### config.mk
export PLATFORM = ihp-sg13g2
export DESIGN_NAME = tawas_rcn_slave
export DESIGN_NICKNAME = d
export VERILOG_FILES = /design/src/rtl/tawas_rcn_slave.sv
export SDC_FILE = /design/constraint.sdc
export NUM_CORES = 1
export LEC_CHECK = 0
export BUFFER_PORTS_ARGS = -buffer_cell sg13g2_buf_2
export CAP_MARGIN = 20
export CORE_ASPECT_RATIO = 1.2
export CORE_UTILIZATION = 45
export CTS_CLUSTER_DIAMETER = 120
export CTS_CLUSTER_SIZE = 6
export DETAILED_ROUTE_END_ITERATION = 12
export PLACE_DENSITY = 0.82
export SYNTH_ARGS = -nofsm -noshare
export SYNTH_HDL_FRONTEND = slang
export SYNTH_SLANG_ARGS = --single-unit
### constraint.sdc
create_clock -name clk -period 1.5 [get_ports clk]
set_input_delay 0.075 -clock clk [delete_from_list [all_inputs] [get_ports clk]]
set_output_delay 0.075 -clock clk [all_outputs]
set_load 0.02 [all_outputs]
### src/rtl/tawas_rcn_slave.sv
// rtl/tawas_rcn_slave.sv - RCN ring target node bridging window hits to a local ack bus
module tawas_rcn_slave #(
  parameter logic [20:0] ADDR_BASE = 21'h000000,
  parameter logic [20:0] ADDR_MASK = 21'h1FF000
) (
  input  logic        clk,
  input  logic        rst,
  input  logic [66:0] rcn_in,
  output logic [66:0] rcn_out,
  output logic        cs,
  output logic        wr,
  output logic [23:0] addr,
  output logic [3:0]  mask,
  output logic [31:0] wdata,
  input  logic        ack,
  input  logic [31:0] rdata
);

  typedef enum logic [1:0] {IDLE, BUS, RSP} state_t;

  state_t      state;
  // Request minus vld/req; data field is replaced by rdata on a read ack.
  logic [64:0] held;
  logic        hit;

  assign hit = rcn_in[66] & rcn_in[65] &
               ((rcn_in[52:32] & ADDR_MASK) == ADDR_BASE);

  always_ff @(posedge clk or negedge rst) begin
    if (!rst) begin
      state   <= IDLE;
      held    <= '0;
      rcn_out <= '0;
      cs      <= 1'b0;
      wr      <= 1'b0;
      addr    <= '0;
      mask    <= '0;
      wdata   <= '0;
    end else begin
      rcn_out <= rcn_in;
      case (state)
        IDLE: begin
          if (hit) begin
            held    <= rcn_in[64:0];
            rcn_out <= '0;
            cs      <= 1'b1;
            wr      <= rcn_in[64];
            addr    <= {1'b0, rcn_in[52:32], 2'b00};
            mask    <= rcn_in[59:56];
            wdata   <= rcn_in[31:0];
            state   <= BUS;
          end
        end
        BUS: begin
          if (ack) begin
            cs <= 1'b0;
            if (!held[64]) held[31:0] <= rdata;
            state <= RSP;
          end
        end
        RSP: begin
          // Occupied slots keep circulating; the response waits for a hole.
          if (!rcn_in[66]) begin
            rcn_out <= {2'b10, held};
            state   <= IDLE;
          end
        end
        default: state <= IDLE;
      endcase
    end
  end

endmodule

# Word-level counts from Yosys, hierarchy flattened
# Cells that the tools add are included.
dict set report totals {
  regBits 193
  latchBits 0
  ramBits 0
  romBits 0
  input_bits 102
  out_inout_bits 129
  elab_cells 38
  mem_count 0
}
dict set report op_classes {
  addsub 0
  n_mul 0
  div 0
  magnitude_cmp 0
  eq_ne 6
  shift 0
  n_mux 14
  bitwise 2
  n_reduce_logical 7
}
# cell n
set ops {}
lappend ops {{case mux 67 bit (2 select lines)} 1}
lappend ops {{2-to-1 mux 32 bit} 3}
lappend ops {{2-to-1 mux 67 bit} 1}
lappend ops {{2-to-1 mux 66 bit} 1}
lappend ops {{case mux 32 bit (2 select lines)} 1}
lappend ops {{zero test 21 bit} 1}
lappend ops {{inequality test 2 bit, second input constant} 4}
lappend ops {{2-to-1 mux 2 bit} 3}
lappend ops {{case mux 2 bit (3 select lines)} 1}
lappend ops {{AND reduction 3 bit} 2}
lappend ops {{AND reduction 4 bit} 1}
lappend ops {{bitwise AND 1 bit} 2}
lappend ops {{== test 2 x 1 -> 1 bit, second input constant} 1}
lappend ops {{== test 2 bit, second input constant} 1}
lappend ops {{zero test 2 bit} 1}
lappend ops {{2-to-1 mux 1 bit} 2}
lappend ops {{case mux 1 bit (2 select lines)} 1}
lappend ops {{AND reduction 2 bit} 1}
lappend ops {{nonzero test 2 bit} 1}

# Longest topological paths before layout
dict set report logic_depth {
  word_depth 4
  depth_mapped 7
  mapped_depth_nobuf 4
}

# Least setup slack after synthesis
# OpenSTA, ideal clock, no wires.
dict set report synth_timing {
  path_kind {reg2reg}
  start {register state[0]}
  end {register held[10]}
  t_arrival_ps 937
  required_ps 1382
  path_slack_ps 445
  path_stages_with_launch 6
  synth_period_minus_slack_ps 1055
  cell_sequence {dfrbpq_1 or4_1 nor4_2 a21oi_2 buf_8 mux2_1}
}
dict set report synth_via {
  elab_chain_len 3
  word_cells_on_any_way 8
  cone_classes {eq/ne: 4; mux: 1; reduce/logical: 3}
}
# element line
set synth_rtl {}
lappend synth_rtl {{from (decl)} 21} ;# state_t state;
lappend synth_rtl {{from (signal assigned)} 31} ;# state <= IDLE;
lappend synth_rtl {{from (signal assigned)} 51} ;# state <= BUS;
lappend synth_rtl {{from (signal assigned)} 58} ;# state <= RSP;
lappend synth_rtl {{== test 2 x 1 -> 1 bit / zero test 2 bit (equally long branches)} 41} ;# case (state)
lappend synth_rtl {{inequality test 2 bit (no line) / nonzero test 2 bit (equally long branches)} n/a}
lappend synth_rtl {{AND reduction 4 bit (no line)} n/a}
lappend synth_rtl {{to (signal assigned)} 44} ;# held <= rcn_in[64:0];
lappend synth_rtl {{to (decl)} 23} ;# logic [64:0] held;
# Parallel ways exist; a longest one is shown, timed or not.
# A chain may end at the register's enable or synchronous reset.

# Worst setup path after layout
dict set report layout_timing {
  start {input rcn_in[46]}
  end {register rcn_out[1]}
}
dict set report layout_via {
  elab_chain_len 4
}
# element line
set layout_rtl {}
lappend layout_rtl {{from (decl)} 8} ;# input logic [66:0] rcn_in,
lappend layout_rtl {{zero test 21 bit} 27} ;# ((rcn_in[52:32] & ADDR_MASK) == ADDR_BASE);
lappend layout_rtl {{bitwise AND 1 bit} 26} ;# assign hit = rcn_in[66] & rcn_in[65] &
lappend layout_rtl {{2-to-1 mux 67 bit} 43} ;# if (hit) begin
lappend layout_rtl {{case mux 67 bit (2 select lines)} 41}
lappend layout_rtl {{to (signal assigned)} 40} ;# rcn_out <= rcn_in;
lappend layout_rtl {{to (signal assigned)} 64} ;# rcn_out <= {2'b10, held};
lappend layout_rtl {{to (decl)} 9} ;# output logic [66:0] rcn_out,
# No other way between the ends.

==> flow_summary.json <==
{
  "fin_crit_sh_pct": 93.0,
  "worstPathRequired_ns": 1.74,
  "ios": 231,
  "clk_latency_ns": 0.37,
  "synthCells": 564,
  "design.core.area_mm2": 0.0280,
  "num_antenna_cells": 0,
  "slew_viol_final": 0,
  "drive_above_1_share_pct": 31.9,
  "globalRoute.totalOverflow": 0,
  "h-tree-depth": 5,
  "gp_congestion": 0.572,
  "synth_warnings": 1,
  "rsz0062_at_grt": "no",
  "finalSetupTns_ns": 0,
  "startpoint_type": "input pin",
  "synth_top_cell_by_area": "dfrbpq_1",
  "grt_max_degree": 17,
  "clkSinkCount": 167,
  "cts_tree": "done",
  "io_buffers": 227,
  "cpMostUsedCell": "buf_8",
  "status": "finished with violations",
  "synthTopCellsByArea": "dfrbpq_1, mux2_1, nand2_1, o21ai_1, buf_1",
  "die_h_um": 220,
  "drtAntennaViolNets": 0,
  "post-cts-setup-buffers": 0,
  "slew_headroom_pct": 86.8,
  "worst_slew_pin_slew_ns": 0.332,
  "vias": 5701,
  "slowest_delay_ns": 0.41,
  "synth-seq-cells": 167,
  "row_count": 48,
  "cts_buffer_depth": 3,
  "synth_top_flop_cell": "dfrbpq_1",
  "finalSetupViolCount": 0,
  "critPathTopFamily": "buffers and inverters",
  "crit_type": "input pin to flip-flop",
  "max_cap_viol_count": 0,
  "nWellTaps": 0,
  "p_per_area_mw_per_mm2": 619,
  "hold_path.class": "input pin to flip-flop",
  "drt_iter0_markers": 442,
  "cp_max_fo": 8,
  "wl_um": 31500,
  "max_clock_freq_ghz": 0.717,
  "avgSynthCellArea_um2": 22.8,
  "synth_seq_area_share_pct": 63.5,
  "violations": "fanout limit",
  "grt_pass1_vias": 6009,
  "vdd_drop_max_uv": 6890,
  "viasPerCell": 5.79,
  "die_area_mm2": 0.0417,
  "arrival_ns": 1.64,
  "power.leakage_nw": 784,
  "dp_hpwl_um": 21600,
  "initial_core_util_pct": 46.1,
  "cp_slowest_cell": "and4_1",
  "synth.distinct_cells": 25,
  "worstPathCellList": "dlygate4sd3_1 > buf_2 > nand2b_1 > nor3_2 > and4_1 > buf_8 > buf_8 > buf_1 > o21ai_1",
  "die_w_um": 189,
  "synth_top_area_share_pct": 63.5,
  "grt_pass1_wl_um": 46900,
  "syn2layout_area_growth_pct": 43.4,
  "cp-end-kind": "flip-flop",
  "cts_buffers": 49,
  "timing_hold_violations_final": 0,
  "final_nets": 1082,
  "yosysMostFrequentCell": "dfrbpq_1",
  "drv_fanout": 1,
  "routedWlPerCell_um": 32.0,
  "root_buffer": "buf_8",
  "clk_pin_slew_ns": 0.03,
  "clock_skew_ns": 0.00724,
  "grtUsageTotal_pct": 10.1,
  "syn_area_mm2": 0.0129,
  "antenna_found_initial": 0,
  "detail_route.first_pass.iterations": 5,
  "drc_errors": 0,
  "ys_top_cells_by_count": "dfrbpq_1, mux2_1, nand2_1",
  "final_core_util_pct": 66.1,
  "fillers": 1200,
  "period_minus_slack_ns": 1.39,
  "cp_num_buf_inv": 5
}
-- flip-flops by register name, summed over array words and instances, names as in the netlist --
signal / cells
cs: 1
held: 62
rcn_out: 67
wdata: 32
mask: 3
state: 2
-- worst register-to-register path: cells and delay by family, from the launching register on --
family                 cells  stage delay (ns)
DFF                        1             0.22
buffers and inverters      3             0.38
and+or+nand+nor            2             0.59
AOI/OAI and AO/OA          1             0.09
-- cells in the final DEF, fill, tap and decap left out, drive strengths merged --
cell type	Yosys	final
dlygate4sd3	0	101
mux2	128	128
nor2	1	1
dfrbpq	167	167
o21ai	57	57
nor2b	12	12
nand2b	4	4
nor4	3	3
and4	1	1
or4	1	1
nand3b	1	1
tielo	1	3
a21oi	2	2
buf	63	374
nand2	116	116
nor3	3	3
inv	2	9
a21o	2	2
-- metrics by stage --
step | setup WS, ns | area (um^2) | cells | total power, mW | hold WS, ns
2_1_floorplan | 0.445 | 12900 | 566 | 6.37 | 0.163
3_3_place_gp | 0.154 | 15300 | 828 | 6.66 | 0.242
3_5_place_dp | 0.129 | 15300 | 828 | 6.67 | 0.241
4_1_cts | 0.113 | 18500 | 985 | 11.5 | 0.00227
5_1_grt | 0.00970 | 18500 | 985 | 11.7 | 0.0128
6_report | 0.106 | 18500 | 985 | 11.4 | 0.0174
-- cells by family after synthesis --
| logic type | count (synthesis) | share of synthesized area, % |
|---|---|---|
| and+or+nand+nor | 142 | 8.69 |
| AOI/OAI and AO/OA | 61 | 4.39 |
| other | 1 | 0.0563 |
| muxes | 128 | 18.1 |
| DFF | 167 | 63.5 |
| buffers and inverters | 65 | 5.31 |
-- routing by layer --
layer	up-vias	wire, um	global-route usage, %
Metal1	2857	-	-
Metal4	0	1570	0.807
Metal2	2651	18100	27.9
Metal5	-	0	0
Metal3	193	11900	13.3
-- what timing repair did --
item | CTS | global route
hold endpoints to repair | 158 | 0
hold buffers | 101 | 0
resized for setup | 0 | 1
setup endpoints to repair | 0 | 7
-- layout make-up --
cell class                 count  area (um^2)  area share (%)
timing repair buffer         426         4710            25.5
tie                            3         21.8           0.118
multi-input combinational    331         4010            21.7
clock inverter                 7         38.1           0.206
inverter                       2         10.9          0.0589
sequential                   167         8180            44.3
clock buffer                  49         1500            8.14
-- path summary, 6_finish.rpt --
| path | slack [ns] | endpoint | start | cells past startpoint |
|---|---|---|---|---|
| worst min-delay path | 0.02 | held[21]$_DFFE_PN0P_ | rdata[21] | 3 |
| max in group asynchronous | 0.57 | rcn_out[22]$_DFF_PN0_ | rst | 5 |
| worst max-delay path | 0.11 | rcn_out[1]$_DFF_PN0_ | rcn_in[46] | 9 |
| worst min register to register | 0.28 | rcn_out[18]$_DFF_PN0_ | held[18]$_DFFE_PN0P_ | 2 |
| min in group asynchronous | 0.34 | rcn_out[35]$_DFF_PN0_ | rst | 2 |
| worst max register to register | 0.11 | rcn_out[1]$_DFF_PN0_ | state[0]$_DFFE_PN0P_ | 6 |
-- report_power, final --
group,switching [mW],internal [mW],total [mW]
logic,0.295,0.351,0.645
clock network,1.47,3.17,4.64
registers,0.0358,6.12,6.16
(Power assumes the default switching activity.)
